## config.mk

```make
export PLATFORM = ihp-sg13g2
export DESIGN_NAME = pet2001ps2_key
export DESIGN_NICKNAME = d
export VERILOG_FILES = /design/src/rtl/pet2001_kbd_pkg.sv /design/src/rtl/ps2_rx.sv /design/src/rtl/pet2001ps2_key.sv
export SDC_FILE = /design/constraint.sdc
export NUM_CORES = 1
export LEC_CHECK = 0
export BUFFER_PORTS_ARGS = -buffer_cell sg13g2_buf_2
export CAP_MARGIN = 40
export CORE_MARGIN = 24
export CORE_UTILIZATION = 46
export DETAILED_ROUTE_END_ITERATION = 8
export PLACE_DENSITY = 0.7
export RECOVER_POWER = 50
export SLEW_MARGIN = 15
export SYNTH_ARGS = -nofsm -noshare
export SYNTH_HDL_FRONTEND = slang
export SYNTH_HIERARCHICAL = 1
export SYNTH_SLANG_ARGS = --single-unit
export TNS_END_PERCENT = 20
```

## constraint.sdc

```tcl
create_clock -name clk -period 1.44 [get_ports clk]
set_input_delay 0.432 -clock clk [delete_from_list [all_inputs] [get_ports clk]]
set_output_delay 0.432 -clock clk [all_outputs]
set_load 0.02 [all_outputs]
```

## src/rtl/pet2001_kbd_pkg.sv

```systemverilog
`default_nettype none
// ============================================================================
//  pet2001_kbd_pkg
//  Shared constants, receiver state encoding and scan-code map entry type.
//  Revision: 1.0
// ============================================================================
package pet2001_kbd_pkg;

    localparam logic [7:0] PS2_BREAK = 8'hF0;
    localparam logic [7:0] PS2_EXT   = 8'hE0;
    localparam logic [7:0] PS2_BAT   = 8'hAA;
    localparam logic [7:0] PS2_ERR   = 8'hFF;
    localparam int         PET_ROWS  = 10;

    typedef enum logic [1:0] {
        ST_IDLE   = 2'd0,
        ST_DATA   = 2'd1,
        ST_PARITY = 2'd2,
        ST_STOP   = 2'd3
    } ps2_state_e;

    typedef struct packed {
        logic       hit;
        logic [3:0] row;
        logic [2:0] col;
    } key_map_t;

    function automatic key_map_t map_entry(input logic [3:0] row, input logic [2:0] col);
        key_map_t m;
        m.hit = 1'b1;
        m.row = row;
        m.col = col;
        return m;
    endfunction

endpackage
`default_nettype wire

```

## src/rtl/ps2_rx.sv

```systemverilog
`default_nettype none
// ============================================================================
//  ps2_rx
//  PS/2 frame receiver: input synchronisers, 11-bit frame FSM and watchdog.
//  Revision: 1.0
// ============================================================================
module ps2_rx
    import pet2001_kbd_pkg::*;
#(
    parameter int TIMEOUT_CYCLES = 50000,
    parameter int SYNC_STAGES    = 2
) (
    input  logic       clk,
    input  logic       reset,
    input  logic       ps2_clk,
    input  logic       ps2_data,
    output logic       code_vld,
    output logic [7:0] code,
    output logic       rx_err
);

    localparam int c_WD_W = (TIMEOUT_CYCLES > 1) ? $clog2(TIMEOUT_CYCLES) : 1;
    localparam logic [c_WD_W-1:0] c_WD_LAST = c_WD_W'(TIMEOUT_CYCLES - 1);

    logic [SYNC_STAGES-1:0] r_clk_sync;
    logic [SYNC_STAGES-1:0] r_dat_sync;
    logic                   r_clk_prev;
    logic                   w_clk_s;
    logic                   w_dat_s;
    logic                   w_fall;

    ps2_state_e             r_state;
    ps2_state_e             w_next;
    logic [7:0]             r_shift;
    logic [2:0]             r_bit_cnt;
    logic                   r_par_ok;
    logic [c_WD_W-1:0]      r_wdog;
    logic                   w_timeout;
    logic                   w_vld;
    logic                   w_err;
    logic                   r_code_vld;
    logic                   r_err;

    // Idle PS/2 lines are high, so synchronisers reset to 1 to avoid a false edge.
    always_ff @(posedge clk or posedge reset) begin
        if (reset) begin
            r_clk_sync <= '1;
            r_dat_sync <= '1;
            r_clk_prev <= 1'b1;
        end else begin
            r_clk_sync[0] <= ps2_clk;
            r_dat_sync[0] <= ps2_data;
            for (int i = 1; i < SYNC_STAGES; i++) begin
                r_clk_sync[i] <= r_clk_sync[i-1];
                r_dat_sync[i] <= r_dat_sync[i-1];
            end
            r_clk_prev <= w_clk_s;
        end
    end

    assign w_clk_s   = r_clk_sync[SYNC_STAGES-1];
    assign w_dat_s   = r_dat_sync[SYNC_STAGES-1];
    assign w_fall    = r_clk_prev & ~w_clk_s;
    assign w_timeout = (r_state != ST_IDLE) && !w_fall && (r_wdog == c_WD_LAST);

    always_ff @(posedge clk or posedge reset) begin
        if (reset) begin
            r_state <= ST_IDLE;
        end else begin
            r_state <= w_next;
        end
    end

    always_comb begin
        w_next = r_state;
        if (w_timeout) begin
            w_next = ST_IDLE;
        end else if (w_fall) begin
            case (r_state)
                ST_IDLE:   w_next = w_dat_s ? ST_IDLE : ST_DATA;
                ST_DATA:   w_next = (r_bit_cnt == 3'd7) ? ST_PARITY : ST_DATA;
                ST_PARITY: w_next = ST_STOP;
                default:   w_next = ST_IDLE;
            endcase
        end
    end

    always_comb begin
        w_vld = 1'b0;
        w_err = 1'b0;
        if (w_timeout) begin
            w_err = 1'b1;
        end else if (w_fall) begin
            if (r_state == ST_IDLE && w_dat_s) begin
                w_err = 1'b1;
            end
            if (r_state == ST_STOP) begin
                if (w_dat_s && r_par_ok) begin
                    w_vld = 1'b1;
                end else begin
                    w_err = 1'b1;
                end
            end
        end
    end

    always_ff @(posedge clk or posedge reset) begin
        if (reset) begin
            r_shift   <= '0;
            r_bit_cnt <= '0;
            r_par_ok  <= 1'b0;
        end else if (w_fall) begin
            case (r_state)
                ST_IDLE: r_bit_cnt <= '0;
                ST_DATA: begin
                    r_shift   <= {w_dat_s, r_shift[7:1]};
                    r_bit_cnt <= r_bit_cnt + 3'd1;
                end
                ST_PARITY: r_par_ok <= ^{r_shift, w_dat_s};
                default: ;
            endcase
        end
    end

    // Counts clk cycles since the last PS/2 edge while a frame is in progress.
    always_ff @(posedge clk or posedge reset) begin
        if (reset) begin
            r_wdog <= '0;
        end else if (r_state == ST_IDLE || w_fall || w_timeout) begin
            r_wdog <= '0;
        end else begin
            r_wdog <= r_wdog + 1'b1;
        end
    end

    always_ff @(posedge clk or posedge reset) begin
        if (reset) begin
            r_code_vld <= 1'b0;
            r_err      <= 1'b0;
        end else begin
            r_code_vld <= w_vld;
            r_err      <= w_err;
        end
    end

    assign code_vld = r_code_vld;
    assign code     = r_shift;
    assign rx_err   = r_err;

endmodule
`default_nettype wire

```

## src/rtl/pet2001ps2_key.sv

```systemverilog
`default_nettype none
// ============================================================================
//  pet2001ps2_key
//  PS/2 keyboard to PET 2001 10x8 key matrix with registered row readout.
//  Revision: 1.0
// ============================================================================
module pet2001ps2_key
    import pet2001_kbd_pkg::*;
#(
    parameter int TIMEOUT_CYCLES = 50000,
    parameter int SYNC_STAGES    = 2
) (
    input  logic       clk,
    input  logic       reset,
    input  logic       ps2_clk,
    input  logic       ps2_data,
    input  logic [3:0] keyrow,
    output logic [7:0] keyin,
    output logic       kbd_err
);

    logic                      w_code_vld;
    logic [7:0]                w_code;
    logic                      w_rx_err;
    key_map_t                  w_map;
    logic                      w_fake_shift;
    logic                      r_brk_pend;
    logic                      r_ext_pend;
    logic [PET_ROWS-1:0][7:0]  r_matrix;
    logic [7:0]                r_keyin;

    ps2_rx #(
        .TIMEOUT_CYCLES (TIMEOUT_CYCLES),
        .SYNC_STAGES    (SYNC_STAGES)
    ) u_ps2_rx (
        .clk      (clk),
        .reset    (reset),
        .ps2_clk  (ps2_clk),
        .ps2_data (ps2_data),
        .code_vld (w_code_vld),
        .code     (w_code),
        .rx_err   (w_rx_err)
    );

    assign kbd_err = w_rx_err;

    always_comb begin
        w_map = '0;
        case (w_code)
            8'h15: w_map = map_entry(4'd2, 3'd0);   // Q
            8'h24: w_map = map_entry(4'd2, 3'd1);   // E
            8'h2C: w_map = map_entry(4'd2, 3'd2);   // T
            8'h3C: w_map = map_entry(4'd2, 3'd3);   // U
            8'h1D: w_map = map_entry(4'd3, 3'd1);   // W
            8'h2D: w_map = map_entry(4'd3, 3'd2);   // R
            8'h35: w_map = map_entry(4'd3, 3'd3);   // Y
            8'h1C: w_map = map_entry(4'd4, 3'd0);   // A
            8'h23: w_map = map_entry(4'd4, 3'd1);   // D
            8'h34: w_map = map_entry(4'd4, 3'd2);   // G
            8'h3B: w_map = map_entry(4'd4, 3'd3);   // J
            8'h4B: w_map = map_entry(4'd4, 3'd4);   // L
            8'h1B: w_map = map_entry(4'd5, 3'd1);   // S
            8'h2B: w_map = map_entry(4'd5, 3'd2);   // F
            8'h33: w_map = map_entry(4'd5, 3'd3);   // H
            8'h42: w_map = map_entry(4'd5, 3'd4);   // K
            8'h1A: w_map = map_entry(4'd6, 3'd1);   // Z
            8'h21: w_map = map_entry(4'd6, 3'd2);   // C
            8'h32: w_map = map_entry(4'd6, 3'd3);   // B
            8'h5A: w_map = map_entry(4'd6, 3'd5);   // Enter
            8'h16: w_map = map_entry(4'd6, 3'd6);   // 1
            8'h26: w_map = map_entry(4'd6, 3'd7);   // 3
            8'h22: w_map = map_entry(4'd7, 3'd2);   // X
            8'h2A: w_map = map_entry(4'd7, 3'd3);   // V
            8'h31: w_map = map_entry(4'd7, 3'd4);   // N
            8'h1E: w_map = map_entry(4'd7, 3'd6);   // 2
            8'h12: w_map = map_entry(4'd8, 3'd0);   // L-Shift
            8'h3A: w_map = map_entry(4'd8, 3'd2);   // M
            8'h59: w_map = map_entry(4'd8, 3'd5);   // R-Shift
            8'h66: w_map = map_entry(4'd1, 3'd7);   // Backspace -> DEL
            8'h29: w_map = map_entry(4'd9, 3'd2);   // Space
            8'h76: w_map = map_entry(4'd9, 3'd4);   // Esc -> RUN/STOP
            default: w_map = '0;
        endcase
    end

    // Keyboards wrap some extended keys in E0 12 / E0 59 "fake shift" codes.
    assign w_fake_shift = r_ext_pend && (w_code == 8'h12 || w_code == 8'h59);

    always_ff @(posedge clk or posedge reset) begin
        if (reset) begin
            r_brk_pend <= 1'b0;
            r_ext_pend <= 1'b0;
            r_matrix   <= '0;
        end else if (w_code_vld) begin
            if (w_code == PS2_BREAK) begin
                r_brk_pend <= 1'b1;
            end else if (w_code == PS2_EXT) begin
                r_ext_pend <= 1'b1;
            end else begin
                r_brk_pend <= 1'b0;
                r_ext_pend <= 1'b0;
                if (w_code == PS2_BAT || w_code == PS2_ERR) begin
                    r_matrix <= '0;
                end else if (w_map.hit && !w_fake_shift) begin
                    r_matrix[w_map.row][w_map.col] <= !r_brk_pend;
                end
            end
        end
    end

    always_ff @(posedge clk or posedge reset) begin
        if (reset) begin
            r_keyin <= 8'hFF;
        end else if (keyrow < 4'(PET_ROWS)) begin
            r_keyin <= ~r_matrix[keyrow];
        end else begin
            r_keyin <= 8'hFF;
        end
    end

    assign keyin = r_keyin;

endmodule
`default_nettype wire

```

Word-level counts from Yosys, hierarchy flattened
Memory sizes are Yosys's and may differ from the RTL's.
Index checks and enable logic that the tools add are counted.
{ "totals": {"output_inout_bits": 9, "mem_count": 1, "reg_bits": 127, "inputBits": 8, "rom_bits": 1024} }
{ "mem_list": {"columns": ["memory", "words", "width", "read_ports", "rd_clocked_by_memory_dff", "write_ports", "line", "text"], "rows": [
  ["(no name shown)", 128, 8, 1, 0, 0, "pet2001ps2_key.sv:49", "case (w_code)"]
]} }
{ "op_classes": {"bitwise_logic": 5, "magnitude_cmp": 6, "mux": 30, "addsub": 2, "n_reduce_logical": 27, "n_eq_ne": 12} }
{ "ops": {"columns": ["op", "n"], "rows": [
  ["$mux W80", 2],
  ["$bwmux W80", 1],
  ["$bmux W8 S4", 1],
  ["$demux W8 S4", 1],
  ["$eq A8 B8 Y1 const B", 4],
  ["$mux W8", 4],
  ["$add A16 B1 Y16 const B", 1],
  ["$eq A16 B16 Y1 const B", 1],
  ["$mux W16", 1],
  ["$mux W1", 14],
  ["$lt A4 B5 Y1 const B", 2],
  ["$reduce_and A2 Y1", 5],
  ["$reduce_xor A9 Y1", 1],
  ["$eq A8 B5 Y1 const B", 1],
  ["$eq A8 B7 Y1 const B", 1],
  ["$logic_and A1 B1 Y1", 8],
  ["$not A8 Y8", 1],
  ["$reduce_bool A2 Y1", 4],
  ["$mux W2", 3],
  ["$pmux W2 S3", 1],
  ["$pmux W3 S2", 1],
  ["$eq A2 B2 Y1 const B", 2],
  ["$ge A4 B1 Y1 const B", 1],
  ["$logic_or A1 B1 Y1", 4],
  ["other kinds (13)", 17]
]} }

Depth between registers and ports, before layout
Gate-level depths: netlist of run 1.
An unclocked memory read counts as a cell.
{ "logic_depth": {"depth_word": 11, "depth_mapped": 12, "depth_no_buf": 8} }

Hierarchy
The synthesis of run 1 kept the hierarchy.
{ "modules_own_cells": {"columns": ["mod", "area_each_um2", "instances", "seq_area_each_um2", "cells_each"], "rows": [
  ["pet2001ps2_key", 6298.6, 1, 2106.5, 450],
  ["ps2_rx", 3001.0, 1, 1812.6, 150]
]} }

Least setup slack after synthesis of run 1
No wires, ideal clock.
{ "synth_path": {"kind": "flip-flop to flip-flop", "startpoint": "register u_ps2_rx.r_shift[6], in the netlist u_ps2_rx/code[6]", "endpoint": "register r_matrix[42] (netlist name)", "arrival_time_ns": 1.322, "path_slack_ns": -0.013, "period_less_slack_ns": 1.453, "stages_incl_launch_ff": 11, "required_time_ns": 1.310, "cell_sequence": "dfrbpq_1 -> buf_16 -> nor2_2 -> nand3_1 -> a221oi_1 -> nor4_1 -> o21ai_1 -> and3_1 -> buf_8 -> nand2_2 -> o21ai_1"} }
{ "synth_via": {"elab_chain_cells": 11, "word_cells_on_any_way": 30} }
{ "synth_lines": {"columns": ["item", "line", "text"], "rows": [
  ["start: declaration", "ps2_rx.sv:34", "logic [7:0] r_shift;"],
  ["start signal: assignment", "ps2_rx.sv:116", "r_shift <= {w_dat_s, r_shift[7:1]};"],
  ["$mem_v2 Z128 W8", null, null],
  ["$mux W8", "pet2001ps2_key.sv:49", null],
  ["$lt A3 B4 Y1 (implied by the code) or $ge A3 B1 Y1 (tied branches)", "pet2001ps2_key.sv:105", "r_matrix[w_map.row][w_map.col] <= !r_brk_pend;"],
  ["$logic_and A1 B1 Y1 (implied by the code)", "pet2001ps2_key.sv:105", null],
  ["$mux W1 (implied by the code)", "pet2001ps2_key.sv:105", null],
  ["$demux W1 S3", "pet2001ps2_key.sv:105", null],
  ["$mux W8 (implied by the code)", "pet2001ps2_key.sv:105", null],
  ["$demux W8 S4", "pet2001ps2_key.sv:105", null],
  ["$bwmux W80", "pet2001ps2_key.sv:105", null],
  ["$mux W80", "pet2001ps2_key.sv:104", "end else if (w_map.hit && !w_fake_shift) begin"],
  ["$mux W80", "pet2001ps2_key.sv:102", "if (w_code == PS2_BAT || w_code == PS2_ERR) begin"],
  ["end signal: indexed assignment", "pet2001ps2_key.sv:105", null],
  ["end: declaration", "pet2001ps2_key.sv:29", "logic [PET_ROWS-1:0][7:0] r_matrix;"]
]} }
Several ways; a longest one is shown, not always the timed one. The select of a mux whose other input is x is not followed.
A chain may end at the register's enable or synchronous reset.

Worst setup path after layout of run 1
{ "layout_path": {"startpoint": "register u_ps2_rx.r_shift[1], in the netlist u_ps2_rx/code[1]", "endpoint": "register r_matrix[51] (netlist name)"} }
Same word-level chain as after synthesis.

==> metrics, run 1 <==
reg2reg path depth 11; Multi-input gate area 0.00460 mm2; Post-Synthesis Cells 600; drt drc 0; largest net degree at the start of global routing 17; CTS Buf Count 17; vias in the first global route 5008; worst slew pin tran 299 ps; Post-Syn Nets 608; share of cells above drive strength 1 14.9%; Syn Area/Cell 15.5 um2; CTS tree done; WS Path Type flip-flop to flip-flop; nets@finish 792; setup tns final -4100 ps; Hold Crit Start u_ps2_rx/r_dat_sync[0]$_DFF_PP1_; # IOs 17; wire per inst 24.1 um; H-tree depth 4; Clock Skew 12.9 ps; global-route wire length before repair 31.2 mm; DR iter-0 viols 384; Critical Path Source Type flip-flop; Tapcells 0; period utilization 112%; hpwl dp 14.9 mm; Final ANT Viol Nets 0; Inst Count DP 740; hold path depth 0; Max VDD drop 9.38 mV; fmax 0.622 GHz; Final Hold Fails 0; Metal2 wire length 9.76 mm; post-synthesis sequential area ratio 42.1%; Finished Layout Cells 797; Max Cap Violations 0; final setup violation count 32; drt total wl 19.2 mm; Period minus WS final 1610 ps; WL Metal4 1.09 mm; Port-buffer cells 16; vias per cell 6.35; GRT Util Overall 7.34%; Final Max Slew Viols 0; Fin Hold WS 194 ps; worst hold endpoint u_ps2_rx/r_dat_sync[1]$_DFF_PP1_; total gr overflow 0; Worst R2R End r_matrix[51]$_DFFE_PP0P_; DRT Pass-1 Iters 4; Reg area 0.00393 mm2; Ys Warns 4; Critical Path AT 1780 ps; Root Buffer buf_8; DR vias 5059; ANT cells 0; Core Area 0.0193 mm2; initial antenna violation count 0; WL Metal3 8.31 mm; violated checks max-fanout violations, negative setup slack; hold_buf cts 0; Final WS setup -168 ps; Initial Util 48.1%; Die ar. 0.0362 mm2; RSZ-0062 raised after global routing true; Worst slew margin 88.1%; FF-to-FF Start u_ps2_rx/code[1]$_DFFE_PP0P_; max-fanout violation count 1; area grow syn2layout 23.4%; Max clock buf depth 2; clock transition at the registers of the reported paths 30 ps; Die Y 190 um; Die Wd 190 um; Pleak 575 nW; num rows 36; routability cong. 0.514; PD cells 830 mW/mm2; reg2reg setup slack -170 ps; Critical Path RT 1610 ps; HP Class flip-flop to flip-flop; Yosys reg bits 80; cell area after synthesis 0.00930 mm2; status finished with violations; Crit. End Element flip-flop; Layout Utilization 59.4%; Crit Path Max Fanout 7; pre-CTS setup slack -259 ps; Synth cell types 38; Fillers 990; latest clock arrival within the worst-skew pair 300 ps; CTS Sinks 80
[critical path: stages (launching register included)]
cell,delay (ps)
dfrbpq_2,200
buf_8,90
nor2b_2,130
buf_1,110
a22oi_1,70
o21ai_1,160
buf_1,120
or4_1,100
and3_2,210
nand3_1,110
a22oi_1,110
o21ai_1,70
[layout by cell type (no fill, tap or decap), types with 10 or more instances in the layout]
master / Yosys / final
nand3_1: 44 / 44
a21oi_1: 36 / 33
nor2_1: 43 / 42
buf_8: 10 / 17
a22oi_1: 26 / 26
buf_1: 14 / 169
inv_1: 33 / 33
mux2_1: 16 / 16
xor2_1: 11 / 11
nor2b_1: 18 / 16
dfrbpq_1: 80 / 72
nand2b_1: 11 / 10
a21o_1: 10 / 10
buf_2: 6 / 35
o21ai_1: 68 / 68
xnor2_1: 15 / 15
and2_1: 29 / 27
nand2_1: 34 / 34
buf_16: 2 / 16
[timing repair]
item	4_1_cts	5_1_grt
endpoints found under the hold margin	0	0
setup endpoints to repair	32	36
setup buffers	18	7
gates resized for setup	33	11
pin swaps	27	17
[how the worst max path moves through the flow]
| stage | slack (ps) | cells past startpoint | startpoint | end |
|---|---|---|---|---|
| final | -170 | 11 | u_ps2_rx/code[1]$_DFFE_PP0P_ | r_matrix[51]$_DFFE_PP0P_ |
| after global routing | -300 | 11 | u_ps2_rx/code[1]$_DFFE_PP0P_ | r_matrix[51]$_DFFE_PP0P_ |
| after CTS | -140 | 12 | u_ps2_rx/code[0]$_DFFE_PP0P_ | r_matrix[41]$_DFFE_PP0P_ |
| after detailed placement | -260 | 10 | u_ps2_rx/code[4]$_DFFE_PP0P_ | r_matrix[41]$_DFFE_PP0P_ |
| after global placement | -220 | 10 | u_ps2_rx/code[2]$_DFFE_PP0P_ | r_matrix[18]$_DFFE_PP0P_ |
| after floorplan | -1 | 11 | u_ps2_rx/code[0]$_DFFE_PP0P_ | r_matrix[27]$_DFFE_PP0P_ |
[metrics by stage]
| stage | cell area [um2] | power, W |
|---|---|---|
| final | 11500 | 0.00952 |
| after global routing | 11500 | 0.00997 |
| after CTS | 11400 | 0.00939 |
| after detailed placement | 10200 | 0.00659 |
| after global placement | 10200 | 0.00652 |
| after floorplan | 9310 | 0.00577 |
[flip-flops by register name, indices dropped and copies added (netlist names)]
signal	flops
u_ps2_rx/r_clk_prev	1
u_ps2_rx/r_dat_sync	2
u_ps2_rx/code	8
u_ps2_rx/r_clk_sync	2
u_ps2_rx/rx_err	1
r_brk_pend	1
r_ext_pend	1
u_ps2_rx/r_par_ok	1
u_ps2_rx/code_vld	1
u_ps2_rx/r_state	2
keyin	8
u_ps2_rx/r_wdog	16
u_ps2_rx/r_bit_cnt	3
r_matrix	33
[logic make-up after synthesis]
family / count (synthesis) / synth area share [%]
AO/OA/AOI/OAI: 150 / 16.1
XOR/XNOR: 26 / 4.06
buffers and inverters: 80 / 9.38
flip-flops: 80 / 42.1
multiplexers: 18 / 3.94
AND/OR/NAND/NOR: 246 / 24.4
[power by group]
part / switching [W] / internal [W]
registers: 0.000209 / 0.00338
clock network: 0.000748 / 0.00178
logic: 0.00174 / 0.00167
total: 0.00270 / 0.00682
[synthesized netlist by cell type]
master	instances	area [um2]
nand3_1	44	399
nand2_1	34	247
or4_1	2	29.0
a22oi_1	26	282
a21oi_2	3	43.5
a221oi_1	7	102
a21o_1	10	127
or3_1	3	38.1
inv_1	33	180
xor2_1	11	160
nor2_1	43	312
nor4_2	3	65.3
nor4_1	10	109
nand4_1	9	98.0
nor2b_1	18	163
nor2_2	2	21.8
nor3_1	11	99.8
mux2_1	16	290
buf_2	6	54.4
mux4_1	2	76.2
and4_1	2	29.0
nand2_2	5	54.4
nor2b_2	3	38.1
dfrbpq_1	80	3920
buf_1	14	102
or2_2	1	10.9
buf_16	2	90.7
or2_1	4	36.3
o21ai_1	68	617
buf_8	10	236
xnor2_1	15	218
and3_1	8	102
nand2b_1	11	99.8
buf_4	14	203
nand3b_1	4	50.8
and2_1	29	263
inv_2	1	7.26
a21oi_1	36	327
[per-layer routing]
layer   share of wire [%]  GRT usage [%]  vias up
Metal1                  -              -     2536
Metal5              0.026              0        -
Metal3                 43           11.3      211
Metal2                 51           18.9     2310
Metal4                5.7         0.0123        2
[final cells by class]
class                      instances  share of cell area [%]
timing repair buffer             211                    16.6
clock buffer                      32                    7.48
multi-input combinational        440                    40.1
sequential                        80                    34.3
inverter                          34                    1.63
No activity file was read; power rests on OpenSTA's default activity.
==> run 2, diff against run 1 <==
--- a/config.mk
+++ b/config.mk
@@ -10,7 +10,7 @@
 export CORE_MARGIN = 24
 export CORE_UTILIZATION = 46
 export DETAILED_ROUTE_END_ITERATION = 8
-export PLACE_DENSITY = 0.7
+export PLACE_DENSITY = 0.78
 export RECOVER_POWER = 50
 export SLEW_MARGIN = 15
 export SYNTH_ARGS = -nofsm -noshare
==> metrics, run 2 (synthesized netlist as in run 1, its figures left out) <==
fmax 0.605 GHz (was 0.622 GHz); Metal2 wire length 10.5 mm (was 9.76 mm); Critical Path RT 1600 ps (was 1610 ps); placed cell area 0.0102 mm2 (about the same); nets@finish 806 (was 792); clock transition at the registers of the reported paths 30 ps (about the same); final setup violation count 32 (unchanged); WS Path Type flip-flop to flip-flop (unchanged); Top Registers r_matrix: 33 flops, u_ps2_rx/r_wdog: 16 flops (unchanged); Root Buffer buf_8 (unchanged); largest net degree at the start of global routing 17 (unchanged); Max Cap Violations 0 (unchanged); Max clock buf depth 2 (unchanged); area grow syn2layout 24.6% (was 23.4%); Pleak 566 nW (was 575 nW); vias in the first global route 5022 (was 5008); Period minus WS final 1650 ps (was 1610 ps); drt drc 0 (unchanged); reg2reg setup slack -210 ps (was -170 ps); CTS tree done (unchanged); max FFs per register 33 (unchanged); Die Y 190 um (unchanged); PD cells 821 mW/mm2 (was 830 mW/mm2); commonest non-fill, non-tap cells in the layout 169 x buf_1, 72 x dfrbpq_1, 68 x o21ai_1, 50 x buf_2, 44 x nand3_1 (was 169 x buf_1, 72 x dfrbpq_1, 68 x o21ai_1, 44 x nand3_1, 42 x nor2_1); Die ar. 0.0362 mm2 (unchanged); Finished Layout Cells 811 (was 797); GRT Util Overall 7.41% (was 7.34%); HP Class flip-flop to flip-flop (unchanged); status finished with violations (unchanged); net load switching power 0.00279 W (was 0.00270 W); # IOs 17 (unchanged); Die Wd 190 um (unchanged); setup tns final -4780 ps (was -4100 ps); ANT cells 0 (unchanged); H-tree depth 4 (unchanged); Fin Hold WS 190 ps (was 194 ps); Finished Cell Area 0.0116 mm2 (was 0.0115 mm2); Final Max Slew Viols 0 (unchanged); Tapcells 0 (unchanged); commonest non-fill, non-tap cell in the layout buf_1 (unchanged); Flop pwr share 37.9% (was 37.7%); switching portion of total power 29.3% (was 28.3%); Max VDD drop 16.6 mV (was 9.38 mV); internal power 0.00673 W (was 0.00682 W); Clock Power Share 26.4% (was 26.5%); DR iter-0 viols 466 (was 384); Final Hold Fails 0 (unchanged); routability cong. 0.502 (was 0.514); Inst Count DP 738 (was 740); DRT Pass-1 Iters 5 (was 4); Clock Skew 21.5 ps (was 12.9 ps); Core Area 0.0193 mm2 (unchanged); Worst slew margin 89.7% (was 88.1%); num rows 36 (unchanged); Final WS setup -213 ps (was -168 ps); Crit. End Element flip-flop (unchanged); hpwl dp 14.7 mm (was 14.9 mm); share of cells above drive strength 1 17.9% (was 14.9%); vias per cell 6.49 (was 6.35); Critical Path AT 1810 ps (was 1780 ps); worst slew pin tran 259 ps (was 299 ps); RSZ-0062 raised after global routing true (unchanged); Critical Path Source Type flip-flop (unchanged); Final ANT Viol Nets 0 (unchanged); global-route wire length before repair 31.6 mm (was 31.2 mm); DR vias 5267 (was 5059); WL Metal3 8.17 mm (was 8.31 mm); Initial Util 48.1% (unchanged); drt total wl 20.1 mm (was 19.2 mm); Logic pwr share 35.6% (was 35.8%); max-fanout violation count 1 (unchanged); wire per inst 24.8 um (was 24.1 um); hold_buf cts 0 (unchanged); total gr overflow 0 (unchanged); Reg with most FFs r_matrix (unchanged); Port-buffer cells 16 (unchanged); period utilization 115% (was 112%); initial antenna violation count 0 (unchanged); Crit Path Max Fanout 8 (was 7); CTS Sinks 80 (unchanged); latest clock arrival within the worst-skew pair 310 ps (was 300 ps); CTS Buf Count 17 (unchanged); WL Metal4 1.35 mm (was 1.09 mm); violated checks max-fanout violations, negative setup slack (unchanged)
==> run 2: final timing paths <==
kind | from | to | depth (start not counted)
hold reg to reg | u_ps2_rx/r_clk_sync[0]$_DFF_PP1_ | u_ps2_rx/r_clk_sync[1]$_DFF_PP1_ | 0
setup / recovery | u_ps2_rx/code[4]$_DFFE_PP0P_ | r_matrix[19]$_DFFE_PP0P_ | 10
min in group asynchronous | reset | r_brk_pend$_DFFE_PP0P_ | 2
hold / removal | u_ps2_rx/r_clk_sync[0]$_DFF_PP1_ | u_ps2_rx/r_clk_sync[1]$_DFF_PP1_ | 0
setup reg to reg | u_ps2_rx/code[4]$_DFFE_PP0P_ | r_matrix[19]$_DFFE_PP0P_ | 10
max in group asynchronous | reset | r_matrix[25]$_DFFE_PP0P_ | 4
==> run 2: layer usage <==
metal / track usage (%) / share of wire, %
Metal2: 19.4 / 52
Metal3: 10.8 / 41
Metal4: 0.294 / 6.7
Metal5: 0.0775 / 0.50
==> run 2: repair_timing <==
action	in CTS	in global routing
setup endpoints to repair	32	33
pin swaps	30	35
cloned	0	0
resized for setup	39	28
setup buffers	18	24
==> run 2: worst max-delay path, stage by stage (launching register included) <==
cell and delay (ps):
dfrbpq_2 240, buf_2 120, nor2b_2 170, nand3_1 140
a21o_1 160, a21o_1 140, buf_1 90, nor2_2 120
nand2_2 100, buf_2 110, o21ai_1 120
==> run 2: per-stage QoR <==
step	power (W)	setup WS (ps)	utilization (%)
global placement	0.00642	-222	52.9
global route	0.00995	-309	59.9
finish	0.00952	-213	59.9
detailed placement	0.00651	-312	52.9
floorplan	0.00577	-1.20	-
CTS	0.00926	-134	58.8
==> run 2: power by group through the flow <==
stage / clock network (W) / logic, W / registers [W]
2_1_floorplan: 0 / 0.00223 / 0.00354
3_3_place_gp: 0 / 0.00284 / 0.00358
3_5_place_dp: 0 / 0.00291 / 0.00360
4_1_cts: 0.00255 / 0.00311 / 0.00360
5_1_grt: 0.00265 / 0.00365 / 0.00364
6_report: 0.00251 / 0.00339 / 0.00361
==> run 2: final cells by class <==
| type | instances | area, um2 |
|---|---|---|
| clock buffer | 32 | 858 |
| fill | 998 | 7750 |
| inverter | 34 | 192 |
| multi-input combinational | 440 | 4660 |
| sequential | 80 | 3930 |
| timing repair buffer | 225 | 1950 |
==> run 3, diff against run 2 <==
--- a/config.mk
+++ b/config.mk
@@ -11,7 +11,6 @@
 export CORE_UTILIZATION = 46
 export DETAILED_ROUTE_END_ITERATION = 8
 export PLACE_DENSITY = 0.78
-export RECOVER_POWER = 50
 export SLEW_MARGIN = 15
 export SYNTH_ARGS = -nofsm -noshare
 export SYNTH_HDL_FRONTEND = slang
==> metrics, run 3 (synthesized netlist as in run 1, its figures left out) <==
Root Buffer buf_8 (unchanged); Final Hold Fails 0 (unchanged); ANT cells 0 (unchanged); clock transition at the registers of the reported paths 30 ps (about the same); commonest non-fill, non-tap cell in the layout buf_1 (unchanged); RSZ-0062 raised after global routing true (unchanged); area grow syn2layout 25.5% (was 24.6%); H-tree depth 4 (unchanged); Critical Path Source Type flip-flop (unchanged); Die ar. 0.0362 mm2 (unchanged); Worst path most repeated cell nand3_1; Initial Util 48.1% (unchanged); reg2reg path depth 10 (unchanged); total gr overflow 0 (unchanged); drt total wl 20.1 mm (about the same); power consumption 0.00953 W (was 0.00952 W); Top Registers r_matrix: 33 flops, u_ps2_rx/r_wdog: 16 flops (unchanged); Port-buffer cells 16 (unchanged); share of cells above drive strength 1 18.7% (was 17.9%); Die Wd 190 um (unchanged); pre-CTS setup slack -312 ps (unchanged); Worst slew margin 89.7% (about the same); Final WS setup -214 ps (was -213 ps); DRT Pass-1 Iters 5 (unchanged); Finished Cell Area 0.0117 mm2 (was 0.0116 mm2); Tapcells 0 (unchanged); wire per inst 24.7 um (was 24.8 um); Final Max Slew Viols 0 (unchanged); max-fanout violation count 1 (unchanged); hold path depth 0 (unchanged); Max VDD drop 16.7 mV (was 16.6 mV); Crit. End Element flip-flop (unchanged); period utilization 115% (about the same); worst slew pin tran 257 ps (was 259 ps); DR vias 5294 (was 5267); Die Y 190 um (unchanged); largest stage delay on the critical path 210 ps (was 240 ps); Critical Path RT 1610 ps (was 1600 ps); num rows 36 (unchanged); CTS Sinks 80 (unchanged); latest clock arrival within the worst-skew pair 310 ps (about the same); max FFs per register 33 (unchanged); vias in the first global route 5022 (unchanged); HP Class flip-flop to flip-flop (unchanged); Reg with most FFs r_matrix (unchanged); Critical Path AT 1830 ps (was 1810 ps); violated checks max-fanout violations, negative setup slack (unchanged); Period minus WS final 1650 ps (about the same); Pleak 565 nW (was 566 nW); vias per cell 6.53 (was 6.49); final setup violation count 32 (unchanged); status finished with violations (unchanged); commonest non-fill, non-tap cells in the layout 162 x buf_1, 72 x dfrbpq_1, 68 x o21ai_1, 52 x buf_2, 44 x nand3_1 (was 169 x buf_1, 72 x dfrbpq_1, 68 x o21ai_1, 50 x buf_2, 44 x nand3_1); drt drc 0 (unchanged); Max Cap Violations 0 (unchanged); GRT Util Overall 7.41% (unchanged); CTS tree done (unchanged); reg2reg setup slack -210 ps (about the same); Final ANT Viol Nets 0 (unchanged); Core Area 0.0193 mm2 (unchanged); PD cells 817 mW/mm2 (was 821 mW/mm2); initial antenna violation count 0 (unchanged); Clock Skew 21.5 ps (about the same); Slowest-stage cell, CP dfrbpq_2 (unchanged); WS Path Type flip-flop to flip-flop (unchanged); Crit Path Max Fanout 8 (unchanged); hpwl dp 14.7 mm (unchanged); # IOs 17 (unchanged); largest net degree at the start of global routing 17 (unchanged); fmax 0.604 GHz (was 0.605 GHz); nets@finish 806 (unchanged); global-route wire length before repair 31.6 mm (unchanged); cells along the critical path buf_4 -> or3_1 -> nor4_2 -> a21oi_2 -> nand3_1 -> buf_2 -> and3_2 -> nand3_1 -> buf_1 -> o21ai_1 (was buf_2 -> nor2b_2 -> nand3_1 -> a21o_1 -> a21o_1 -> buf_1 -> nor2_2 -> nand2_2 -> buf_2 -> o21ai_1); setup tns final -4790 ps (was -4780 ps); hold_buf cts 0 (unchanged); placed cell area 0.0102 mm2 (unchanged); Fillers 988 (was 998); Max clock buf depth 2 (unchanged); CTS Buf Count 17 (unchanged); routability cong. 0.502 (unchanged); DR iter-0 viols 451 (was 466)
[run 3: report_power, final]
part           internal (W)  switching, W  total [W]
registers           0.00338      0.000230    0.00361
logic               0.00158       0.00182    0.00341
clock network       0.00178      0.000737    0.00252
[run 3: routing by layer]
| layer | up-vias | wire, um | track usage [%] |
|---|---|---|---|
| Metal5 | - | 56 | 0.0775 |
| Metal4 | 4 | 1450 | 0.294 |
| Metal3 | 310 | 8180 | 10.8 |
| Metal2 | 2410 | 10400 | 19.4 |
| Metal1 | 2570 | - | - |
[run 3: final cells by class]
cell class	instances	area (um2)	share of cell area, %
repair buffers	225	2030	17.4
inverters	34	192	1.65
flip-flops and latches	80	3930	33.7
multi-input cells	440	4660	39.9
clock buffers	32	858	7.35
[run 3: worst max-delay path, delay by kind of cell (launching register included)]
family,cells,cell delay (ps)
simple gates,5,820
flops,1,210
compound gates,2,160
buf+inv,3,340
[run 3: through the flow]
step	utilization, %	hold WS [ps]	std cells
2_1_floorplan	-	184	600
3_3_place_gp	52.9	185	738
3_5_place_dp	52.9	184	738
4_1_cts	58.8	193	788
5_1_grt	60.4	202	811
6_report	60.4	190	811
[run 3: path summary, 6_finish.rpt]
| kind | start | to |
|---|---|---|
| min | u_ps2_rx/r_clk_sync[0]$_DFF_PP1_ | u_ps2_rx/r_clk_sync[1]$_DFF_PP1_ |
| min reg2reg | u_ps2_rx/r_clk_sync[0]$_DFF_PP1_ | u_ps2_rx/r_clk_sync[1]$_DFF_PP1_ |
| max | u_ps2_rx/code[2]$_DFFE_PP0P_ | r_matrix[27]$_DFFE_PP0P_ |
| max reg2reg | u_ps2_rx/code[2]$_DFFE_PP0P_ | r_matrix[27]$_DFFE_PP0P_ |
| max in group asynchronous | reset | u_ps2_rx/r_wdog[13]$_DFF_PP0_ |
| min in group asynchronous | reset | r_brk_pend$_DFFE_PP0P_ |
[run 3: repair_timing]
action / 4_1_cts / 5_1_grt
resized for setup: 39 / 28
setup buffers: 18 / 24
pin swaps: 30 / 35
setup endpoints to repair: 32 / 33
